$ cat src/rtl/cmul_pkg.sv
// cmul_pkg: shared widths, flag bundle and arithmetic helpers
// for the pipelined complex multiply-accumulate (cmul_mac_pipe).
package cmul_pkg;

  // Widest packed operand / intermediate the helpers handle.
  localparam int MAX_W = 128;

  typedef struct packed {
    logic first;
    logic last;
  } beat_flags_t;

  // Sign-extended component width.
  function automatic int ext_w(input int w);
    return w / 2 + 1;
  endfunction

  // Full-precision product width.
  function automatic int prod_w(input int w);
    return 2 * (w / 2 + 1);
  endfunction

  // Real part of a packed w-bit operand, sign-extended to MAX_W.
  function automatic logic signed [MAX_W-1:0] re_sx(
    input logic [MAX_W-1:0] x,
    input int               w
  );
    logic [MAX_W-1:0] t;
    t = x << (MAX_W - w / 2);
    return $signed(t) >>> (MAX_W - w / 2);
  endfunction

  // Imag part of a packed w-bit operand, sign-extended to MAX_W.
  function automatic logic signed [MAX_W-1:0] im_sx(
    input logic [MAX_W-1:0] x,
    input int               w
  );
    logic [MAX_W-1:0] t;
    t = x << (MAX_W - w);
    return $signed(t) >>> (MAX_W - w / 2);
  endfunction

  // Clamp v into the signed w-bit range.
  function automatic logic signed [MAX_W-1:0] sat_to(
    input logic signed [MAX_W-1:0] v,
    input int                      w
  );
    logic signed [MAX_W-1:0] hi;
    logic signed [MAX_W-1:0] lo;
    hi = (MAX_W'(1) << (w - 1)) - MAX_W'(1);
    lo = ~hi;
    if (v > hi) return hi;
    if (v < lo) return lo;
    return v;
  endfunction

endpackage

$ cat src/rtl/cmul_product_stage.sv
// cmul_product_stage: S2 of cmul_mac_pipe. Sign-extends the
// components, optionally conjugates b, registers four products.
// Ports: clk, en (advance), a/b packed operands, conj,
//   p_rr=ar*br, p_ii=ai*bi, p_ri=ar*bi, p_ir=ai*br.
module cmul_product_stage
  import cmul_pkg::*;
#(
  parameter int WIDTH  = 32,
  parameter int PROD_W = 2 * (WIDTH / 2 + 1)
) (
  input  logic                     clk,
  input  logic                     en,
  input  logic [WIDTH-1:0]         a,
  input  logic [WIDTH-1:0]         b,
  input  logic                     conj,
  output logic signed [PROD_W-1:0] p_rr,
  output logic signed [PROD_W-1:0] p_ii,
  output logic signed [PROD_W-1:0] p_ri,
  output logic signed [PROD_W-1:0] p_ir
);

  localparam int EXT_W = ext_w(WIDTH);

  logic signed [EXT_W-1:0] ar, ai, br, bi, bi_c;
  logic signed [PROD_W-1:0] p_rr_d, p_ii_d;
  logic signed [PROD_W-1:0] p_ri_d, p_ir_d;
  logic signed [PROD_W-1:0] p_rr_q, p_ii_q;
  logic signed [PROD_W-1:0] p_ri_q, p_ir_q;

  always_comb begin
    ar = EXT_W'(re_sx(MAX_W'(a), WIDTH));
    ai = EXT_W'(im_sx(MAX_W'(a), WIDTH));
    br = EXT_W'(re_sx(MAX_W'(b), WIDTH));
    bi = EXT_W'(im_sx(MAX_W'(b), WIDTH));
    // One guard bit makes -(-2^(W/2-1)) exact.
    bi_c = conj ? -bi : bi;
    p_rr_d = PROD_W'(ar) * PROD_W'(br);
    p_ii_d = PROD_W'(ai) * PROD_W'(bi_c);
    p_ri_d = PROD_W'(ar) * PROD_W'(bi_c);
    p_ir_d = PROD_W'(ai) * PROD_W'(br);
  end

  always_ff @(posedge clk) begin
    if (en) begin
      p_rr_q <= p_rr_d;
      p_ii_q <= p_ii_d;
      p_ri_q <= p_ri_d;
      p_ir_q <= p_ir_d;
    end
  end

  assign p_rr = p_rr_q;
  assign p_ii = p_ii_q;
  assign p_ri = p_ri_q;
  assign p_ir = p_ir_q;

endmodule

$ cat src/rtl/cmul_mac_pipe.sv
// cmul_mac_pipe: 3-stage complex multiply-accumulate, valid/ready
// on both sides. Optional saturation: define CMUL_MAC_SAT_EN.
// Ports: clk, rst (sync, active high); in_valid/in_ready,
//   in_a/in_b packed {imag,real}, in_conj, in_first, in_last;
//   out_valid/out_ready, out_result {imag,real} OUT_W each.
module cmul_mac_pipe
  import cmul_pkg::*;
#(
  parameter int WIDTH = 32,
  parameter int OUT_W = WIDTH
) (
  input  logic               clk,
  input  logic               rst,
  input  logic               in_valid,
  output logic               in_ready,
  input  logic [WIDTH-1:0]   in_a,
  input  logic [WIDTH-1:0]   in_b,
  input  logic               in_conj,
  input  logic               in_first,
  input  logic               in_last,
  output logic               out_valid,
  input  logic               out_ready,
  output logic [2*OUT_W-1:0] out_result
);

  localparam int PROD_W = prod_w(WIDTH);
  localparam int S_W =
    ((PROD_W + 1 > OUT_W) ? PROD_W + 1 : OUT_W) + 1;

  logic en;

  logic             s1_v_q, s1_v_d;
  logic [WIDTH-1:0] s1_a_q, s1_a_d;
  logic [WIDTH-1:0] s1_b_q, s1_b_d;
  logic             s1_c_q, s1_c_d;
  beat_flags_t      s1_f_q, s1_f_d;

  logic        s2_v_q, s2_v_d;
  beat_flags_t s2_f_q, s2_f_d;

  logic signed [PROD_W-1:0] p_rr, p_ii, p_ri, p_ir;

  logic signed [S_W-1:0] re_w, im_w;
  logic signed [S_W-1:0] re_p, im_p;
  logic signed [S_W-1:0] re_s, im_s;
  logic signed [OUT_W-1:0] re_n, im_n;

  logic signed [OUT_W-1:0] acc_re_q, acc_re_d;
  logic signed [OUT_W-1:0] acc_im_q, acc_im_d;
  logic             ov_q, ov_d;
  logic [OUT_W-1:0] res_re_q, res_re_d;
  logic [OUT_W-1:0] res_im_q, res_im_d;

  assign en = !ov_q | out_ready;

  cmul_product_stage #(
    .WIDTH  (WIDTH),
    .PROD_W (PROD_W)
  ) u_prod (
    .clk  (clk),
    .en   (en),
    .a    (s1_a_q),
    .b    (s1_b_q),
    .conj (s1_c_q),
    .p_rr (p_rr),
    .p_ii (p_ii),
    .p_ri (p_ri),
    .p_ir (p_ir)
  );

  always_comb begin
    re_w = S_W'(p_rr) - S_W'(p_ii);
    im_w = S_W'(p_ri) + S_W'(p_ir);
`ifdef CMUL_MAC_SAT_EN
    re_p = S_W'(sat_to(MAX_W'(re_w), OUT_W));
    im_p = S_W'(sat_to(MAX_W'(im_w), OUT_W));
`else
    re_p = re_w;
    im_p = im_w;
`endif
    re_s = s2_f_q.first ? re_p : S_W'(acc_re_q) + re_p;
    im_s = s2_f_q.first ? im_p : S_W'(acc_im_q) + im_p;
`ifdef CMUL_MAC_SAT_EN
    re_n = OUT_W'(sat_to(MAX_W'(re_s), OUT_W));
    im_n = OUT_W'(sat_to(MAX_W'(im_s), OUT_W));
`else
    re_n = OUT_W'(re_s);
    im_n = OUT_W'(im_s);
`endif
  end

  always_comb begin
    s1_v_d   = s1_v_q;
    s1_a_d   = s1_a_q;
    s1_b_d   = s1_b_q;
    s1_c_d   = s1_c_q;
    s1_f_d   = s1_f_q;
    s2_v_d   = s2_v_q;
    s2_f_d   = s2_f_q;
    acc_re_d = acc_re_q;
    acc_im_d = acc_im_q;
    ov_d     = ov_q;
    res_re_d = res_re_q;
    res_im_d = res_im_q;
    if (en) begin
      s1_v_d       = in_valid;
      s1_a_d       = in_a;
      s1_b_d       = in_b;
      s1_c_d       = in_conj;
      s1_f_d.first = in_first;
      s1_f_d.last  = in_last;
      s2_v_d       = s1_v_q;
      s2_f_d       = s1_f_q;
      ov_d         = s2_v_q & s2_f_q.last;
      // Bubbles leave the accumulator alone.
      if (s2_v_q) begin
        acc_re_d = re_n;
        acc_im_d = im_n;
        if (s2_f_q.last) begin
          res_re_d = re_n;
          res_im_d = im_n;
        end
      end
    end
  end

  always_ff @(posedge clk) begin
    if (rst) begin
      s1_v_q   <= 1'b0;
      s1_a_q   <= '0;
      s1_b_q   <= '0;
      s1_c_q   <= 1'b0;
      s1_f_q   <= '0;
      s2_v_q   <= 1'b0;
      s2_f_q   <= '0;
      acc_re_q <= '0;
      acc_im_q <= '0;
      ov_q     <= 1'b0;
      res_re_q <= '0;
      res_im_q <= '0;
    end else begin
      s1_v_q   <= s1_v_d;
      s1_a_q   <= s1_a_d;
      s1_b_q   <= s1_b_d;
      s1_c_q   <= s1_c_d;
      s1_f_q   <= s1_f_d;
      s2_v_q   <= s2_v_d;
      s2_f_q   <= s2_f_d;
      acc_re_q <= acc_re_d;
      acc_im_q <= acc_im_d;
      ov_q     <= ov_d;
      res_re_q <= res_re_d;
      res_im_q <= res_im_d;
    end
  end

  assign in_ready   = en;
  assign out_valid  = ov_q;
  assign out_result = {res_im_q, res_re_q};

endmodule

$ cat config.mk
export PLATFORM = asap7
export DESIGN_NAME = cmul_mac_pipe
export DESIGN_NICKNAME = d
export VERILOG_FILES = /design/src/rtl/cmul_pkg.sv /design/src/rtl/cmul_product_stage.sv /design/src/rtl/cmul_mac_pipe.sv
export SDC_FILE = /design/constraint.sdc
export NUM_CORES = 2
export LEC_CHECK = 0
export ABC_CLOCK_PERIOD_IN_PS = 1080
export BUFFER_PORTS_ARGS = -buffer_cell BUFx4_ASAP7_75t_R
export CAP_MARGIN = 20
export CORE_UTILIZATION = 50
export CORNER = BC
export CTS_CLUSTER_DIAMETER = 20
export DETAILED_ROUTE_END_ITERATION = 12
export PLACE_DENSITY = 0.68
export SETUP_SLACK_MARGIN = 20.0
export SYNTH_ARGS = -nofsm -noshare
export SYNTH_HDL_FRONTEND = slang
export SYNTH_HIERARCHICAL = 1
export SYNTH_MINIMUM_KEEP_SIZE = 0
export SYNTH_SLANG_ARGS = --single-unit
$ cat constraint.sdc
# times in ps, capacitances in fF
create_clock -name clk -period 1080 [get_ports clk]
set_input_delay 270 -clock clk [delete_from_list [all_inputs] [get_ports clk]]
set_output_delay 270 -clock clk [all_outputs]
set_load 1 [all_outputs]
# == Word-level counts from Yosys, hierarchy flattened ==
# Index checks and enable logic that the tools add are counted.
# classes
addsub,5
mul,4
n_mux,3
n_bitwise,2
n_reduce_logical,3
# op_table
op,n
32-bit adder,3
16-bit by 16-bit multiplier with 32-bit output,2
16-bit by 17-bit multiplier with 32-bit output,2
32-bit two-way mux,2
32-bit subtractor,1
17-bit two-way mux,1
16-bit negator with 17-bit output,1
3-bit AND reduction,1
2-bit AND reduction,1
1-bit AND,1
1-bit logical NOT,1
1-bit OR,1
# word_totals
regBits,328
inputBits,71
out_inout_bits,66
elab_cells,35

# == Logic depth before layout (Yosys ltp) ==
# logic_depth
depth_word,3
ltp_mapped,44
depth_no_buf,40

# == By module ==
# Netlist, hierarchy kept.
# modules_own_cells
mod,n_inst,cells_per_inst,area_per_inst_um2,seq_area_each_um2
cmul_product_stage,1,6021,646.361,37.908
cmul_mac_pipe,1,2458,293.597,58.320

# == Worst setup path after synthesis ==
# No wires, ideal clock.
# synth_path
path_type,register to register
start,register s1_b_q[17]
end,register u_prod/p_ri[32] (netlist name)
setup_time_ps,10.1
arrival_time_ps,918.9
t_required_ps,1069.9
slack_ps,151.0
path_stages_with_launch,35
n_path_buf,4
period_less_slack_ps,929.0
path_cell_list,DFFHQNx1 > INVx1 > BUFx2 > OR5x1 > OR5x1 > OR4x1 > NAND2x1 > XNOR2x2 > BUFx2 > BUFx2 > BUFx2 > AND2x2 > FAx1 > XOR2x2 > XNOR2x2 > FAx1 > FAx1 > INVx1 > FAx1 > INVx1 > FAx1 > XOR2x2 > NAND2x1 > AND2x2 > OA211x2 > AO21x1 > AO221x1 > AND3x1 > MAJx2 > OA31x2 > OR3x1 > MAJx2 > MAJx2 > OR3x1 > OA211x2
# synth_rtl
element,line,source
start: declaration,cmul_mac_pipe.sv:34,"logic [WIDTH-1:0] s1_b_q, s1_b_d;"
start signal: assignment,cmul_mac_pipe.sv:131,s1_b_q <= '0;
start signal: assignment,cmul_mac_pipe.sv:144,s1_b_q <= s1_b_d;

# == Worst setup path after layout ==
# layout_path
start,register s1_b_q[17]
end,register u_prod.p_ri_q[30] (netlist: u_prod/p_ri[30])
# layout_between
elab_chain_len,3
# layout_lines
element,line,source
16-bit negator with 17-bit output,cmul_product_stage.sv:36,bi_c = conj ? -bi : bi;
17-bit two-way mux (*),cmul_product_stage.sv:36,
16-bit by 17-bit multiplier with 32-bit output (*),cmul_product_stage.sv:39,p_ri_d = PROD_W'(ar) * PROD_W'(bi_c);
end signal: assignment,cmul_product_stage.sv:47,p_ri_q <= p_ri_d;
end: declaration,cmul_product_stage.sv:28,"logic signed [PROD_W-1:0] p_ri_q, p_ir_q;"
# Mark *: on every way between the ends. The rest lies on a longest branch, timed or not.
# A chain may end at the register's enable or synchronous reset.

==> results.toml <==
[outcome]
outcome = "finished with violations"
violations_in_the_final_reports = "slew limit"

[route]
routed-wl-m3_um = 10900
m4_wirelength_um = 2440
drt_pre_antenna_iters = 8
number_of_drc_violations_after_detailed_routing_iteration_0 = 1725
antenna_violating_nets_post_route = 0
drt_drc_violations_left = 0
routed_wire_length_per_instance_um = 2.46
postRouteWirelength_um = 21300
num_vias = 65440
via_per_inst = 7.55
routedLengthm2_um = 7670

[worst_setup_path]
crit_path_start_kind = "flop"
worst_r2r_path_depth = 31
timing.critical_path.fanout_max = 34
cp_data_arrival_time_ps = 1039
path_class = "flop to flop"
cell_with_the_most_instances_on_the_worst_path = "FAx1_ASAP7_75t_R"
crit-reg2reg-launch = "s1_b_q[17]$_SDFFE_PP0P_"
worst_stage_delay_on_the_critical_path_ps = 83
reg2reg_to = "u_prod/p_ri[30]$_DFFE_PP_"
worst_setup_path_start = "s1_b_q[17]$_SDFFE_PP0P_"
worst_ep_required_time_ps = 1138
critical_path.slowest_cell = "FAx1_ASAP7_75t_R"
critical_path.endpoint_type = "flop"
worst-r2r-setup-slack_ps = 99

[worst_hold_path]
whs_endpoint = "u_prod/p_ii[2]$_DFFE_PP_"
holdPathStages = 1
worst_hold_path_type = "flop to flop"
holdCritStartpoint = "u_prod/p_ii[2]$_DFFE_PP_"

[grt]
use_m4_pct = 3.25
use_m2_pct = 29.0
grt_most_used_layer = "M2"
first_global_vias = 61581
global_route.usage.total_pct = 12.4
grt_util_m3_pct = 26.6
grt_overflow = 0
grt_max_degree = 99
grt_first_pass_wirelength_um = 33000

[sta]
worst_clock_skew_ps = 12.4
max_freq_mhz = 1020
setup_viol = 0
final_min_period_over_clock_period_pct = 90.8
timing.setup.tns_ps = 0
worstMarginPinSlew_ps = 320
slew_violations = 3
slew-limit-headroom_pct = -0.0378
min_period_ps = 981
hold_violations = 0
grt_setup_unrepaired = "false"

[clocking]
clock_latency_ps = 76
cts_sinks = 328
cts-htree-levels = 1
post-cts-setup-buffers = 0
cts_tree = "built"
path_clk_slew_ps = 13
cts.path.max_buffers = 3
cts_resized = 0
clock-root-buffer = "BUFx16f_ASAP7_75t_R"
cts_hold_buffers = 0
numCtsBuffers = 22

[pwr]
power_mw = 8.80
power.net_switching_mw = 4.14
clock_power_share_pct = 5.9
seqPwrFrac_pct = 9.1
power-per-cell-area_nw_per_um2 = 9250
power_leakage_nw = 731
combinational_fraction_of_design_power_pct = 85.0
swShare_pct = 47.0
ir_drop_worst_case_vdd_mv = 5.33
intPower_mw = 4.66

[layout]
fillerInstances = 9793
finalNetCount = 9269
post_route_cells_drive_above_1_share_pct = 38.7
finish.instance_area_um2 = 951
multi_input_area_um2 = 725
utilization_pct = 51.3
final-seq-area_um2 = 95.7
antenna-diode-count = 0
area_growth_pct = 1.75

[yosys]
synth.yosys.warnings = 33
synth_nets = 9450
synth_cells = 8430
avg_inst_size_synth_um2 = 0.111
netlist_area_um2 = 935

[floorplan]
full_die_area_um2 = 2050
floorplan.die.height_um = 45.2
top_level_ports = 137
core_area_um2 = 1850
die_width_um = 45.2
placement_rows = 159
initial_core_util_pct = 50.4

[placed_design]
post_dp_hpwl_um = 17300
placement.cell_area_um2 = 937
gp_congestion = 0.618
buffer_ports.inserted = 136

[job]
max_cap_viol_count = 0
[worst max-delay path: cells and delay by family (launching register included)]
family	cells	cell delay, ps
adders and majority gates	8	309
xor gates and xnor gates	5	187
and+or+nand+nor	9	238
buffers and inverters	3	57
AOI/OAI and AO/OA	6	117
DFF	1	36
[layout by cell type (no fill, tap or decap), drive strengths merged, types with 235 or more instances in the layout]
master / instances
XNOR2: 563
DFFHQN: 328
INV: 1915
OA21: 257
NAND2: 439
FA: 949
AND2: 1143
NOR2: 294
BUF: 235
AO21: 272
[layout make-up]
class	count	area share, %
well taps	398	1.22
clock buffers	26	1.09
inverters	1910	8.79
clock inverters	14	0.409
multi-input cells	5778	76.2
repair buffers	209	2.20
flip-flops and latches	328	10.1
[state kept, by name, summed over array words and instances (netlist names)]
register and count:
acc_im_q 32, acc_re_q 32, res_im_q 32, res_re_q 32, s1_a_q 32, s1_b_q 32, u_prod/p_ii 32, u_prod/p_ir 32
u_prod/p_ri 32, u_prod/p_rr 32, s1_f_q 2, s2_f_q 2, out_valid 1, s1_c_q 1, s1_v_q 1, s2_v_q 1
[worst max-delay path by stage]
stage,cells after the start,slack (ps),end
4_1_cts,31,111,u_prod/p_ri[30]$_DFFE_PP_
6_report,31,99,u_prod/p_ri[30]$_DFFE_PP_
3_3_place_gp,31,117,u_prod/p_ri[30]$_DFFE_PP_
3_5_place_dp,31,113,u_prod/p_ri[30]$_DFFE_PP_
2_1_floorplan,34,160,u_prod/p_ri[30]$_DFFE_PP_
5_1_grt,31,77,u_prod/p_ri[30]$_DFFE_PP_
[stage by stage]
step           setup WS (ps)  hold WS (ps)  instances
3_3_place_gp             117          35.2       8622
2_1_floorplan            160          34.0       8430
3_5_place_dp             113          35.6       8622
5_1_grt                 77.1          37.6       8663
6_report                98.9          35.8       8663
4_1_cts                  111          35.9       8662
[routing by layer]
layer / up-vias / share of wire [%]
M3: 3921 / 51
M2: 37775 / 36
M1: 23493 / -
M5: 6 / 1.5
M4: 245 / 11
M6: 0 / 0.019
M7: - / 0
[power by group through the flow]
stage | registers [mW] | logic (mW) | clock network [mW]
after floorplan | 0.789 | 6.74 | 0
after global routing | 0.802 | 7.78 | 0.543
final | 0.797 | 7.48 | 0.523
after global placement | 0.812 | 7.40 | 0
after detailed placement | 0.812 | 7.46 | 0
after CTS | 0.797 | 7.47 | 0.528
No activity file was read; power rests on OpenSTA's default activity.
